**src/rtl/instr_fetch_unit_pkg.sv**
```systemverilog
// Shared definitions for the instruction fetch unit.
//   NOP_INSTR        : encoding of addi x0,x0,0, shown to ID when nothing is valid
//   DEFAULT_RESET_PC : default first fetch address after reset
//   fetch_entry_t    : one reservation-queue slot {pc, instr, filled}
package instr_fetch_unit_pkg;

  localparam logic [31:0] NOP_INSTR        = 32'h0000_0013;
  localparam logic [31:0] DEFAULT_RESET_PC = 32'h0000_0000;

  typedef struct packed {
    logic [31:0] pc;
    logic [31:0] instr;
    logic        filled;
  } fetch_entry_t;

endpackage

```
**src/rtl/instr_fetch_unit_if.sv**
```systemverilog
// Bus bundle between the fetch unit, instruction memory, EX and ID.
//   imem_req_o/imem_addr_o : fetch request and word address (fetch unit drives)
//   imem_gnt_i             : request accepted this cycle
//   imem_rvalid_i/rdata_i  : in-order responses, one per earlier grant
//   redirect_i/redirect_pc_i : flush and restart fetch at a new target
//   id_valid_o/id_instr_o/id_pc_o/id_ready_i : instruction hand-off to ID
//
// Handshake semantics: an ID transfer happens in exactly the cycle where
// id_valid_o & id_ready_i are both high; while id_valid_o=1 and id_ready_i=0
// the id_* outputs hold stable. A fetch is accepted in exactly the cycle where
// imem_req_o & imem_gnt_i are both high; an ungranted request keeps its
// address stable unless a redirect withdraws it.
interface instr_fetch_unit_if;

  logic        imem_req_o;
  logic [31:0] imem_addr_o;
  logic        imem_gnt_i;
  logic        imem_rvalid_i;
  logic [31:0] imem_rdata_i;
  logic        redirect_i;
  logic [31:0] redirect_pc_i;
  logic        id_valid_o;
  logic [31:0] id_instr_o;
  logic [31:0] id_pc_o;
  logic        id_ready_i;

  modport master (
    output imem_req_o, imem_addr_o, id_valid_o, id_instr_o, id_pc_o,
    input  imem_gnt_i, imem_rvalid_i, imem_rdata_i, redirect_i, redirect_pc_i,
           id_ready_i
  );

  modport slave (
    input  imem_req_o, imem_addr_o, id_valid_o, id_instr_o, id_pc_o,
    output imem_gnt_i, imem_rvalid_i, imem_rdata_i, redirect_i, redirect_pc_i,
           id_ready_i
  );

endinterface

```
**src/rtl/instr_fetch_unit_queue.sv**
```systemverilog
// Reservation FIFO for fetched instructions.
//   alloc      : reserve tail slot for a granted fetch (pc known, instr pending)
//   fill       : write returned instruction into the oldest unfilled slot
//   pop        : retire the head slot
//   flush      : drop everything (redirect)
//   head_*     : head slot contents; NOP/0 when empty
//   occupancy  : allocated slots, unfilled : allocated slots still awaiting data
module instr_fetch_unit_queue
  import instr_fetch_unit_pkg::*;
#(
  parameter int unsigned DEPTH = 4
) (
  input  logic                     clk,
  input  logic                     rst,
  input  logic                     flush,
  input  logic                     alloc,
  input  logic [31:0]              alloc_pc,
  input  logic                     fill,
  input  logic [31:0]              fill_instr,
  input  logic                     pop,
  output logic                     head_valid,
  output logic [31:0]              head_instr,
  output logic [31:0]              head_pc,
  output logic [$clog2(DEPTH):0]   occupancy,
  output logic [$clog2(DEPTH):0]   unfilled
);

  localparam int unsigned AW = $clog2(DEPTH);
  localparam int unsigned CW = AW + 1;

  fetch_entry_t  mem [DEPTH];
  logic [AW-1:0] head_q, tail_q, fill_q;
  logic [CW-1:0] cnt_q, ucnt_q;

  // Pointers and counters; flush simply rewinds everything.
  always_ff @(posedge clk) begin
    if (rst || flush) begin
      head_q <= '0;
      tail_q <= '0;
      fill_q <= '0;
      cnt_q  <= '0;
      ucnt_q <= '0;
    end else begin
      if (alloc) tail_q <= tail_q + AW'(1);
      if (fill)  fill_q <= fill_q + AW'(1);
      if (pop)   head_q <= head_q + AW'(1);
      cnt_q  <= cnt_q  + CW'(alloc) - CW'(pop);
      ucnt_q <= ucnt_q + CW'(alloc) - CW'(fill);
    end
  end

  // Slot storage. The caller never allocates into a full queue and only
  // fills when an unfilled slot exists, so tail and fill never collide.
  always_ff @(posedge clk) begin
    if (!rst && !flush) begin
      if (alloc) begin
        mem[tail_q] <= '{pc: alloc_pc, instr: NOP_INSTR, filled: 1'b0};
      end
      if (fill) begin
        mem[fill_q].instr  <= fill_instr;
        mem[fill_q].filled <= 1'b1;
      end
    end
  end

  assign head_valid = (cnt_q != '0) && mem[head_q].filled;
  assign head_instr = (cnt_q != '0) ? mem[head_q].instr : NOP_INSTR;
  assign head_pc    = (cnt_q != '0) ? mem[head_q].pc    : 32'h0;
  assign occupancy  = cnt_q;
  assign unfilled   = ucnt_q;

endmodule

```
**src/rtl/instr_fetch_unit.sv**
```systemverilog
// IF stage: owns the PC, issues word fetches over req/gnt, buffers in-order
// responses in a reservation queue and presents {instr, pc} to ID.
//   clk_i, rst_i : clock, synchronous active-high reset
//   bus (master) : imem request/response, redirect from EX, ID hand-off
// Responses for fetches that were in flight at a redirect are counted in
// kill_cnt and dropped as they arrive.
module instr_fetch_unit
  import instr_fetch_unit_pkg::*;
#(
  parameter logic [31:0] RESET_PC   = DEFAULT_RESET_PC,
  parameter int unsigned FIFO_DEPTH = 4
) (
  input  logic                clk_i,
  input  logic                rst_i,
  instr_fetch_unit_if.master  bus
);

  localparam int unsigned KW = $clog2(FIFO_DEPTH) + 1;
  localparam logic [KW:0] DEPTH_W = FIFO_DEPTH[KW:0];

  logic [31:0]   pc_q;
  logic [KW-1:0] kill_cnt;
  logic [KW-1:0] occupancy, unfilled;
  logic          head_valid;
  logic [31:0]   head_instr, head_pc;
  logic [KW:0]   credit_used, kill_sum, kill_redirect;
  logic          req, grant, fill, drop, pop;

  // Every granted fetch either sits in the queue or is still owed a response
  // that will be killed, so both count against the queue depth.
  assign credit_used = {1'b0, occupancy} + {1'b0, kill_cnt};
  assign req   = !rst_i && !bus.redirect_i && (credit_used < DEPTH_W);
  assign grant = req && bus.imem_gnt_i;
  assign drop  = bus.imem_rvalid_i && (kill_cnt != '0);
  assign fill  = !bus.redirect_i && bus.imem_rvalid_i && (kill_cnt == '0) && (unfilled != '0);
  assign pop   = !rst_i && head_valid && bus.id_ready_i;

  // At a redirect every unfilled slot becomes a response to kill; a response
  // arriving in the same cycle settles one of the outstanding ones (either a
  // pending kill or the slot it would have filled).
  assign kill_sum      = {1'b0, kill_cnt} + {1'b0, unfilled};
  assign kill_redirect = kill_sum - (KW+1)'(bus.imem_rvalid_i && (kill_sum != '0));

  always_ff @(posedge clk_i) begin
    if (rst_i) begin
      pc_q     <= RESET_PC;
      kill_cnt <= '0;
    end else if (bus.redirect_i) begin
      pc_q     <= {bus.redirect_pc_i[31:2], 2'b00};
      kill_cnt <= kill_redirect[KW-1:0];
    end else begin
      if (grant) pc_q <= pc_q + 32'd4;
      if (drop)  kill_cnt <= kill_cnt - KW'(1);
    end
  end

  instr_fetch_unit_queue #(.DEPTH(FIFO_DEPTH)) u_queue (
    .clk        (clk_i),
    .rst        (rst_i),
    .flush      (bus.redirect_i),
    .alloc      (grant),
    .alloc_pc   (pc_q),
    .fill       (fill),
    .fill_instr (bus.imem_rdata_i),
    .pop        (pop),
    .head_valid (head_valid),
    .head_instr (head_instr),
    .head_pc    (head_pc),
    .occupancy  (occupancy),
    .unfilled   (unfilled)
  );

  assign bus.imem_req_o  = req;
  assign bus.imem_addr_o = pc_q;
  assign bus.id_valid_o  = !rst_i && head_valid;
  assign bus.id_instr_o  = rst_i ? NOP_INSTR : head_instr;
  assign bus.id_pc_o     = rst_i ? 32'h0 : head_pc;

  // A response with nothing to kill and no slot waiting for it is a memory
  // protocol violation; it is ignored by the datapath.
  a_no_orphan_rvalid: assert property (@(posedge clk_i) disable iff (rst_i)
    !(bus.imem_rvalid_i && (kill_cnt == '0) && (unfilled == '0)));

  a_kill_bounded: assert property (@(posedge clk_i) disable iff (rst_i)
    ({1'b0, kill_cnt} <= DEPTH_W));

endmodule

```
**src/flat_wrapper.sv**
```systemverilog
// flat-port wrapper written by rule: the top's interface ports become plain ports
module instr_fetch_unit_flat import instr_fetch_unit_pkg::*;
#(
  parameter logic [31:0] RESET_PC   = DEFAULT_RESET_PC,
  parameter int unsigned FIFO_DEPTH = 4
)
  (clk_i, rst_i, bus_imem_req_o, bus_imem_addr_o, bus_id_valid_o, bus_id_instr_o, bus_id_pc_o, bus_imem_gnt_i, bus_imem_rvalid_i, bus_imem_rdata_i, bus_redirect_i, bus_redirect_pc_i, bus_id_ready_i);
  instr_fetch_unit_if bus_i ();
  input  logic clk_i;
  input  logic rst_i;
  output wire logic [$bits(bus_i.imem_req_o)-1:0] bus_imem_req_o;
  output wire logic [$bits(bus_i.imem_addr_o)-1:0] bus_imem_addr_o;
  output wire logic [$bits(bus_i.id_valid_o)-1:0] bus_id_valid_o;
  output wire logic [$bits(bus_i.id_instr_o)-1:0] bus_id_instr_o;
  output wire logic [$bits(bus_i.id_pc_o)-1:0] bus_id_pc_o;
  input wire logic [$bits(bus_i.imem_gnt_i)-1:0] bus_imem_gnt_i;
  input wire logic [$bits(bus_i.imem_rvalid_i)-1:0] bus_imem_rvalid_i;
  input wire logic [$bits(bus_i.imem_rdata_i)-1:0] bus_imem_rdata_i;
  input wire logic [$bits(bus_i.redirect_i)-1:0] bus_redirect_i;
  input wire logic [$bits(bus_i.redirect_pc_i)-1:0] bus_redirect_pc_i;
  input wire logic [$bits(bus_i.id_ready_i)-1:0] bus_id_ready_i;
  assign bus_imem_req_o = bus_i.imem_req_o;
  assign bus_imem_addr_o = bus_i.imem_addr_o;
  assign bus_id_valid_o = bus_i.id_valid_o;
  assign bus_id_instr_o = bus_i.id_instr_o;
  assign bus_id_pc_o = bus_i.id_pc_o;
  assign bus_i.imem_gnt_i = bus_imem_gnt_i;
  assign bus_i.imem_rvalid_i = bus_imem_rvalid_i;
  assign bus_i.imem_rdata_i = bus_imem_rdata_i;
  assign bus_i.redirect_i = bus_redirect_i;
  assign bus_i.redirect_pc_i = bus_redirect_pc_i;
  assign bus_i.id_ready_i = bus_id_ready_i;
  instr_fetch_unit #(.RESET_PC(RESET_PC), .FIFO_DEPTH(FIFO_DEPTH)) u_core (.clk_i(clk_i), .rst_i(rst_i), .bus(bus_i));
endmodule
```
**config.mk**
```make
export PLATFORM = asap7
export DESIGN_NAME = instr_fetch_unit_flat
export DESIGN_NICKNAME = d
export VERILOG_FILES = /design/src/rtl/instr_fetch_unit_pkg.sv /design/src/rtl/instr_fetch_unit_if.sv /design/src/rtl/instr_fetch_unit_queue.sv /design/src/rtl/instr_fetch_unit.sv /design/src/flat_wrapper.sv
export SDC_FILE = /design/constraint.sdc
export NUM_CORES = 1
export LEC_CHECK = 0
export ABC_AREA = 1
export BUFFER_PORTS_ARGS = -buffer_cell BUFx4_ASAP7_75t_R
export CORE_ASPECT_RATIO = 1.1
export CORE_MARGIN = 1
export CORE_UTILIZATION = 55
export CORNER = BC
export CTS_CLUSTER_DIAMETER = 15
export DETAILED_ROUTE_END_ITERATION = 10
export PLACE_DENSITY_LB_ADDON = 0.08
export SYNTH_ARGS = -nofsm -noshare
export SYNTH_HDL_FRONTEND = slang
export SYNTH_HIERARCHICAL = 1
export SYNTH_MINIMUM_KEEP_SIZE = 0
export SYNTH_SLANG_ARGS = --single-unit
```
**constraint.sdc**
```tcl
# times in ps, capacitances in fF
create_clock -name clk_i -period 289 [get_ports clk_i]
set_input_delay 28.9 -clock clk_i [delete_from_list [all_inputs] [get_ports clk_i]]
set_output_delay 28.9 -clock clk_i [all_outputs]
set_load 2 [all_outputs]
```
==> summary.txt, run 1 <==
STA
  – Final hold vios: 0
  – Max Freq: 3.46 GHz
  – Fin Setup TNS: -0.426 ps
  – Unrepaired setup endpoints after global routing: true
  – Max-slew violations: 0
  – Endpoints failing setup: 1
  – Tmin final: just under 300 ps
  – Slew margin rel.: 65.7%
  – Clock skew after layout: 6.05 ps
  – Worst Tran Pin Value: roughly 110 ps
  – Final worst slack: -0.426 ps
  – Hold_ws: about 3.6 ps
  – Final worst path period share: 100%

Yosys
  – Synth warnings: 34
  – Avg Inst Size Synth: around 0.13 sq um
  – Area of the mapped netlist: about 250 sq um
  – Synth top area cells: DFFHQNx1 (36%), OAI21x1 (18%), NAND2x1 (11%), AOI21x1 (9.5%), INVx1 (4.5%)
  – Largest family of logic cells by synthesized area: compound AO/OA/AOI/OAI gates
  – Top FF cell, synth: DFFHQNx1
  – Distinct cell type count after synthesis: 32
  – Post-synth ARST share: 0%
  – Adder-Cell Fraction of Synth Area: less than 1%
  – Register area share after synthesis: a little over a third
  – Post-synthesis simple-gate area fraction: 20.7%
  – Seq cells post-synth: about 310
  – XOR/XNOR share of the synthesized area: 1.24%
  – Top cell type's share of synthesized area: approximately 36%
  – Area leader, netlist: DFFHQNx1
  – Post-synthesis compound-gate area fraction: about a third
  – Synth Instances: 1943

Finish
  – Share of cells above drive strength 1: between 20% and 30%
  – Area Overhead vs Synth: 16.4%
  – Most common cell after layout, fill and taps aside: OAI21x1
  – Post-route cell area: 287 sq um
  – Final nets: roughly 2300
  – Most frequent cells in the layout: OAI21x1 (371), DFFHQNx1 (305), NAND2x1 (304)
  – Ant diodes: 0

Global routing
  – Pin count of the biggest net entering global routing: 76
  – First-pass GRT wire length: approximately 8100 um
  – Number of global-route vias before repair: between 15000 and 20000
  – Grt ovf: 0
  – GRT Total Usage: between 10% and 20%

Placement
  – GPL Wtd Cong: roughly 0.56
  – Dpl cell area: around 260 sq um
  – Dpl hpwl: 3360 um
  – # port buffers: approximately 160

Drt
  – 1st-iter DRT viols: about 230
  – Via count: around 17000
  – Initial DRT Pass Iterations: 3
  – DRC viols: 0
  – Final ANT Viol Nets: 0
  – Wire per inst: ~2.2 um
  – Total routed wirelength: ~5300 um
  – Via/cell ratio: 7.10

Flow run
  – Maxcap violations: 0

Clock network
  – Root Driver: BUFx8
  – H-tree Lvls: 1
  – CTS max path bufs: 3
  – Sink Count: ~310
  – Skew-Pair Late Insertion Delay: 67 ps
  – CTS Buf Count: 18
  – Clk pin slew, worst setup/hold paths: 15 ps
  – TritonCTS clock tree: done

Critical path
  – Crit. End Element: output port
  – Crit start category: flip-flop
  – CP Depth: 7
  – Reg2Reg Depth: 9
  – Buf+Inv Stages, Crit Path: 3
  – Crit-path leading delay family: flip-flops
  – Cells along the critical path: INVx6 > BUFx12f > OA21x2 > OAI21x1 > AOI21x1 > AND2x2 > BUFx4
  – Worst path required time: around 260 ps
  – Crit path kind: flip-flop to output port
  – Max stage delay on crit path: between 60 and 70 ps
  – Critical path fanouts, max: 23
  – Crit path max-delay cell type: DFFHQNx3
  – Crit path DAT: about 260 ps

Floorplan
  – Die Area: roughly 540 sq um
  – IO Pins: ~170
  – Site Rows: 81
  – Core Footprint: approximately 440 sq um
  – Die Width: between 20 and 25 um
  – Die H: 24.2 um
  – Starting Density: roughly 56%

Power
  – Leak Pwr: roughly 200 nW
  – Maximum vdd ir drop: 7.34 mV
  – P per Cell Area: 13000 nW/um^2
  – Power Total: 3.73 mW

Hold path
  – Hold path cells: 5
  – Hold WC Path Type: input port to flip-flop

Outcome
  – Violated checks: negative setup slack
  – Status: finished with violations
==> metrics by stage <==
step	util [%]	cells	setup slack [ps]
3_3_place_gp	59.5	2200	14.8
5_1_grt	65.1	2388	-9.71
4_1_cts	63.6	2352	0.171
6_report	65.1	2388	-0.426
3_5_place_dp	59.5	2200	14.6
2_1_floorplan	-	1952	0.852
==> what timing repair did <==
action / in CTS / in global routing
pin swaps: 0 / 21
setup endpoints to repair: 64 / 64
cloned: 2 / 15
gates resized for setup: 36 / 70
setup buffers: 2 / 21
endpoints found under the hold margin: 156 / 0
hold buffers: 116 / 0
==> synth_stat cells, types with 17 or more instances <==
library cell and n:
NAND2x1 306, BUFx3 29, AO21x1 45, OAI21x1 371, BUFx6f 29, AOI21x1 201
XOR2x2 17, NAND3x1 22, BUFx2 66, INVx1 253, OA21x2 45, DFFHQNx1 307
AND2x2 77, NOR2x1 81
==> kinds of logic (layout without fill, tap and decap cells) <==
family / count (synthesis) / count (layout)
AND/OR/NAND/NOR: 540 / 540
flip-flops: 307 / 307
other: 1 / 10
adder cells (fa/ha/maj): 3 / 3
buffers and inverters: 390 / 664
AO/OA/AOI/OAI: 683 / 683
XOR/XNOR: 19 / 19
==> worst min-delay path: cells and delay by family <==
family                 cells  cell delay, ps
buffers and inverters      3              41
AO/OA/AOI/OAI              2              14
==> path summary, 6_finish.rpt <==
path                              startpoint                         end  slack [ps]
hold / removal         bus_redirect_pc_i[19]  u_core/bus.imem_addr_o[19]           4
setup reg to reg  u_core/u_queue/unfilled[1]    u_core/u_queue/mem[0][9]           2
hold reg to reg    u_core/u_queue/mem[2][41]   u_core/u_queue/mem[2][41]          35
setup / recovery                   flip-flop             bus_id_pc_o[11]        -0.4
==> power breakdown <==
| part | internal, mW | switching (mW) |
|---|---|---|
| Combinational | 0.269 | 0.312 |
| Clock | 0.671 | 0.603 |
| Sequential | 1.78 | 0.0901 |
==> area by class of cell <==
class	count	area, sq um
Sequential cell	307	89.6
Tie cell	10	0.437
Tap cell	162	4.72
Clock inverter	7	0.875
Timing Repair Buffer	371	39.1
Clock buffer	25	6.74
Fill cell	2399	154
Timing Repair inverter	1	0.117
Multi-Input combinational cell	1245	133
Inverter	260	11.6
==> sequential cells by signal (all words and copies together) (netlist names), named ones only <==
| register | count |
|---|---|
| u_core/bus.imem_addr_o | 30 |
| u_core/kill_cnt | 3 |
| u_core/u_queue/head_q | 2 |
| u_core/u_queue/occupancy | 3 |
| u_core/u_queue/tail_q | 2 |
| u_core/u_queue/fill_q | 2 |
| u_core/u_queue/mem | 260 |
| u_core/u_queue/unfilled | 3 |
==> per-layer routing <==
metal  vias up  part of all wire [%]  track usage, %  wire length, um
M7           -                     0               0                0
M6           0                     0               0                0
M5           0                   1.8            1.64               94
M4          97                   7.3            2.22              385
M3         756                    50            24.4             2670
M2        9361                    41            27.5             2150
M1        6743                     -               -                -
Note: power is estimated with default switching activity, not from simulation.
==> run 2, diff against run 1 <==
- SKIP_LAST_GASP: default -> 1
- SLEW_MARGIN: default -> 25
==> run 2 against run 1 <==
The run still ends with negative setup slack unresolved. Non-clock buffer count decreased by 10. Sequential share of layout area increased by 0.27 points. Cell count decreased by 0.46%. Highest routed layer unchanged. Clock skew increased by 0.43 ps. Setup slack got worse by 2.2 ps. Combinational power about the same. Count of clock-buffer cells in the layout unchanged. Critical path depth unchanged. First-iteration DRC count increased by 12%. Largest power group unchanged. Critical path type unchanged.
==> summary.txt, run 2 (synthesis results as in run 1) <==
Clock network
  – H-tree Lvls: 1
  – TritonCTS clock tree: done
  – CTS Buf Count: 18
  – Root Driver: BUFx8
  – Clk pin slew, worst setup/hold paths: between 10 and 15 ps
  – Skew-Pair Late Insertion Delay: slightly below 70 ps
  – CTS max path bufs: 3
  – Sink Count: 307

STA
  – Tmin final: 292 ps
  – Endpoints failing setup: 2
  – Final worst path period share: 101%
  – Slew margin rel.: between 60% and 70%
  – Final hold vios: 0
  – Final worst slack: -2.66 ps
  – Max Freq: approximately 3.4 GHz
  – Clock skew after layout: between 6 and 7 ps
  – Worst Tran Pin Value: around 100 ps
  – Unrepaired setup endpoints after global routing: true
  – Max-slew violations: 0

Global routing
  – Pin count of the biggest net entering global routing: 76
  – Number of global-route vias before repair: between 15000 and 20000
  – First-pass GRT wire length: 8080 um
  – Grt ovf: 0
  – GRT Total Usage: 11.5%
  – GR peak layer: M2
  – GRT M3 Usage: roughly 24%
  – M2 capacity usage during global routing: a little over a quarter
  – Grt M4 use: roughly 2.2%

Floorplan
  – Site Rows: 81
  – Core Footprint: 441 sq um
  – Starting Density: 55.9%
  – Die H: between 20 and 25 um
  – Die Area: around 540 sq um
  – Die Width: approximately 22 um
  – IO Pins: ~170

Finish
  – Ant diodes: 0
  – Final cell count without fillers: approximately 2400
  – Final nets: roughly 2300
  – Share of cells above drive strength 1: between 20% and 30%
  – Max FFs per register: 260
  – Final Core Density: between 60 and 70%
  – Most common cell after layout, fill and taps aside: OAI21x1
  – Largest Register: u_core/u_queue/mem
  – Most frequent cells in the layout: OAI21x1 (371), DFFHQNx1 (305), NAND2x1 (304)
  – Area Overhead vs Synth: 15.4%

Placement
  – Dpl cells: 2200
  – Dpl ws: around 15 ps
  – # port buffers: around 160
  – GPL Wtd Cong: approximately 0.56
  – Dpl hpwl: about 3400 um

Critical path
  – Worst path required time: 260 ps
  – Crit. End Element: output port
  – Critical path fanouts, max: 35
  – Crit start category: flip-flop
  – Crit path DAT: 263 ps
  – Crit path kind: flip-flop to output port

Drt
  – DRC viols: 0
  – Total routed wirelength: roughly 5200 um
  – Via/cell ratio: a little over 7
  – Final ANT Viol Nets: 0
  – 1st-iter DRT viols: 255
  – Wire per inst: approximately 2.2 um
  – Via count: approximately 17000
  – Initial DRT Pass Iterations: 3

Outcome
  – Status: finished with violations
  – Violated checks: negative setup slack

Power
  – Leak Pwr: about 200 nW
  – P per Cell Area: around 13000 nW/um^2
  – Maximum vdd ir drop: 6.91 mV

Flow run
  – Maxcap violations: 0

Hold path
  – Hold WC Path Type: input port to flip-flop
## run 2: worst paths after layout
check                       startpoint                          end  slack (ps)  cells after the start
max reg2reg                  flip-flop  u_core/u_queue/occupancy[2]           3                     13
min              bus_redirect_pc_i[19]   u_core/bus.imem_addr_o[19]           4                      5
max                          flip-flop               bus_id_pc_o[3]          -3                      7
min reg2reg  u_core/u_queue/mem[2][43]    u_core/u_queue/mem[2][43]          35                      1
## run 2: repair_timing
item / CTS / global route
hold endpoints to repair: 156 / 0
cloned: 2 / 8
pin swaps: 0 / 20
resized for setup: 35 / 24
setup endpoints to repair: 64 / 64
setup buffers: 2 / 17
hold buffers: 116 / 0
## run 2: stage by stage
| step | hold slack [ps] | total power, mW | instance area (sq um) | TNS [ps] |
|---|---|---|---|---|
| 3_3_place_gp | 34.6 | 2.45 | 262 | 0 |
| 3_5_place_dp | 34.9 | 2.46 | 262 | 0 |
| 5_1_grt | 0.644 | 3.81 | 284 | -153 |
| 6_report | 3.57 | 3.72 | 284 | -5.31 |
| 4_1_cts | 0.190 | 3.73 | 280 | -4.17 |
| 2_1_floorplan | 31.1 | 2.35 | 247 | 0 |
## run 2: layer usage
| layer | up-vias | part of all wire (%) | wire length, um |
|---|---|---|---|
| M3 | 745 | 51 | 2630 |
| M7 | - | 0 | 0 |
| M5 | 0 | 1.7 | 91 |
| M6 | 0 | 0 | 0 |
| M4 | 103 | 7.5 | 391 |
| M2 | 9285 | 40 | 2100 |
| M1 | 6721 | - | - |
## run 2: power breakdown
group | internal [mW] | total (mW) | leakage (nW) | switching [mW]
logic | 0.268 | 0.580 | 148 | 0.311
clock network | 0.671 | 1.27 | 7.16 | 0.604
registers | 1.78 | 1.87 | 42.8 | 0.0899
total | 2.72 | 3.72 | 198 | 1.00
## run 2: layout make-up
type | count | area, sq um
well taps | 162 | 4.72
repair buffers | 361 | 36.9
multi-input cells | 1245 | 133
tie cells | 10 | 0.437
flip-flops and latches | 307 | 89.6
inverters | 260 | 11.6
clock inverters | 7 | 0.875
fillers | 2405 | 156
clock buffers | 25 | 6.74
## run 2: critical path, stage by stage, from the launching register on
cell and delay [ps]:
DFFHQNx3 54, INVx4 14, BUFx12f 17, OA21x2 30, OAI21x1 9, AOI21x1 10
AND2x2 16, BUFx4 18
==> run 3, diff against run 2 <==
- CELL_PAD_IN_SITES_DETAIL_PLACEMENT: default -> 2
- CELL_PAD_IN_SITES_GLOBAL_PLACEMENT: default -> 2
- CORE_UTILIZATION: 55 -> 36
==> run 3 against run 2 <==
The flow still finishes with violations (negative setup slack). Clock skew is 0.79 ps higher. Non-clock buffer count grew 23. Setup slack worse by 10 ps. Flip-flop and latch count stayed put. Critical path type is now flip-flop to flip-flop.
==> summary.txt, run 3 (synthesis results as in run 1) <==
Outcome
  – Status: finished with violations
  – Violated checks: negative setup slack

Clock network
  – Skew-Pair Late Insertion Delay: about 69 ps
  – Sink Count: around 300
  – CTS Buf Count: 19
  – TritonCTS clock tree: done
  – Clk pin slew, worst setup/hold paths: 15 ps
  – CTS max path bufs: 3
  – H-tree Lvls: 1
  – Root Driver: BUFx8

Critical path
  – Crit path DAT: around 360 ps
  – Cells along the critical path: BUFx3 > NAND3x1 > INVx1 > AND4x1 > NAND3x1 > NOR2x1 > BUFx6f > NAND2x1 > OAI21x1
  – CP Depth: 9
  – Max stage delay on crit path: ~42 ps
  – Buf+Inv Stages, Crit Path: 3
  – Critical Path Sink: u_core/u_queue/mem[0][4]
  – CP most frequent cell: NAND3x1
  – Worst r2r src: u_core/kill_cnt[0]
  – Crit-path leading delay family: simple AND/OR/NAND/NOR gates
  – R2R Setup Slk: -13 ps
  – Crit path kind: flip-flop to flip-flop
  – Worst path required time: between 300 and 400 ps
  – Reg2Reg Depth: 9
  – Reg2Reg Capture Point: u_core/u_queue/mem[0][4]
  – Crit path max-delay cell type: NAND3x1
  – CP startpoint: u_core/kill_cnt[0]
  – Critical path fanouts, max: 30
  – Crit. End Element: flip-flop
  – Crit start category: flip-flop

Finish
  – FF/Latch Area: 89.6 sq um
  – Most frequent cells in the layout: OAI21x1 (371), NAND2x1 (305), DFFHQNx1 (304)
  – Fillers: 4157
  – Share of cells above drive strength 1: 27.1%
  – Max FFs per register: 260
  – Post-route cell area: 289 sq um
  – Largest Register: u_core/u_queue/mem
  – Final nets: 2300
  – Most common cell after layout, fill and taps aside: OAI21x1
  – Area Overhead vs Synth: 17.3%
  – Multi-input logic area: about 130 sq um
  – Ant diodes: 0

STA
  – Final worst slack: -13.1 ps
  – Tmin final: 302 ps
  – Final worst path period share: 105%
  – Max Freq: 3.31 GHz
  – Max-slew violations: 0
  – Clock skew after layout: 7.27 ps
  – Worst Tran Pin Value: ~160 ps
  – Unrepaired setup endpoints after global routing: true
  – Slew margin rel.: approximately 50%
  – Endpoints failing setup: 15
  – Fin Setup TNS: -136 ps
  – Final hold vios: 0

Drt
  – Initial DRT Pass Iterations: 3
  – 1st-iter DRT viols: between 100 and 150
  – Total routed wirelength: between 6000 and 7000 um
  – Via/cell ratio: 6.92
  – DRC viols: 0
  – Final ANT Viol Nets: 0
  – Via count: approximately 17000
  – Wire per inst: ~2.6 um

Power
  – Combinational share of power: between 10% and 20%
  – Switching power: 1.01 mW
  – Maximum vdd ir drop: 4.74 mV
  – Leak Pwr: 202 nW
  – Switching share of power: 26.8%
  – Clock power frac: about a third
  – Sequential share of power: 49.6%
  – Internal Power: 2.76 mW
  – P per Cell Area: between 10000 and 15000 nW/um^2

Global routing
  – Number of global-route vias before repair: about 17000
  – Grt ovf: 0
  – Pin count of the biggest net entering global routing: 76
  – First-pass GRT wire length: between 9000 and 10000 um
  – GRT Total Usage: a little under a tenth

Placement
  – Dpl hpwl: around 4000 um
  – # port buffers: roughly 160
  – Dpl cell area: ~260 sq um
  – GPL Wtd Cong: between 0.5 and 0.6

Floorplan
  – Starting Density: 36.3%
  – Die Width: ~27 um
  – Die H: 29.4 um
  – Core Footprint: between 600 and 700 sq um
  – Site Rows: 101
  – Die Area: between 700 and 800 sq um
  – IO Pins: around 170

Hold path
  – Hold WC Path Type: input port to flip-flop

Flow run
  – Maxcap violations: 0
-- run 3: cell types whose count changed in the layout (fill, tap and decap cells not counted), sizes merged --
| cell | previous run | this run |
|---|---|---|
| INV | 266 | 261 |
| BUF | 386 | 415 |
-- run 3: metrics by stage --
stage                     power (mW)  instances  setup WS, ps  utilization, %  hold slack, ps
after floorplan                 2.35       1952         0.852               -            31.1
after global placement          2.46       2234          8.61            38.7            34.6
after detailed placement        2.47       2234          6.50            38.7            35.0
after CTS                       3.80       2404        -0.588            41.6          0.0868
after global routing            3.87       2441         -13.2            42.5           0.412
final                           3.77       2441         -13.1            42.5            5.32
-- run 3: power by group through the flow --
stage          Sequential, mW  Clock (mW)  Combinational, mW
2_1_floorplan            1.92           0              0.434
3_3_place_gp             1.92           0              0.539
3_5_place_dp             1.93           0              0.546
4_1_cts                  1.87        1.34              0.586
5_1_grt                  1.88        1.38              0.617
6_report                 1.87        1.31              0.586
-- run 3: layer usage --
metal	routed length (um)	up-vias	track usage (%)	part of all wire, %
M1	-	6768	-	-
M2	2800	9622	21.3	43
M3	3330	398	20.8	52
M4	234	107	1.47	3.6
M5	95	0	1.17	1.5
M6	0	0	0	0
M7	0	-	0	0
-- run 3: worst min-delay path by stage --
stage,startpoint,slack [ps],cells after the start,end
2_1_floorplan,bus_imem_rdata_i[0],31,2,u_core/u_queue/mem[3][1]
3_3_place_gp,u_core/u_queue/mem[3][31],35,1,u_core/u_queue/mem[3][31]
3_5_place_dp,u_core/u_queue/mem[3][15],35,1,u_core/u_queue/mem[3][15]
4_1_cts,bus_redirect_pc_i[13],0.09,5,u_core/bus.imem_addr_o[13]
5_1_grt,bus_redirect_pc_i[17],0.4,5,u_core/bus.imem_addr_o[17]
6_report,bus_redirect_pc_i[13],5,5,u_core/bus.imem_addr_o[13]
-- run 3: layout make-up --
cell class,instances,area share (%)
clock inverter,2,0.136
multi-input combinational,1245,46.1
timing repair buffer,384,13.9
sequential,307,31.0
clock buffer,31,2.57
tie,10,0.151
inverter,260,4.03
tap,202,2.04
-- run 3: worst min-delay path, delay by kind of cell --
kind                   cells  cell delay [ps]
AOI/OAI and AO/OA          2               15
buffers and inverters      3               40
-- run 3: timing repair --
action | CTS | global route
pin swaps | 1 | 22
endpoints found under the hold margin | 160 | 0
endpoints found under the setup margin | 64 | 74
cloned | 4 | 14
setup buffers | 4 | 23
hold buffers | 129 | 0
gates resized for setup | 43 | 49
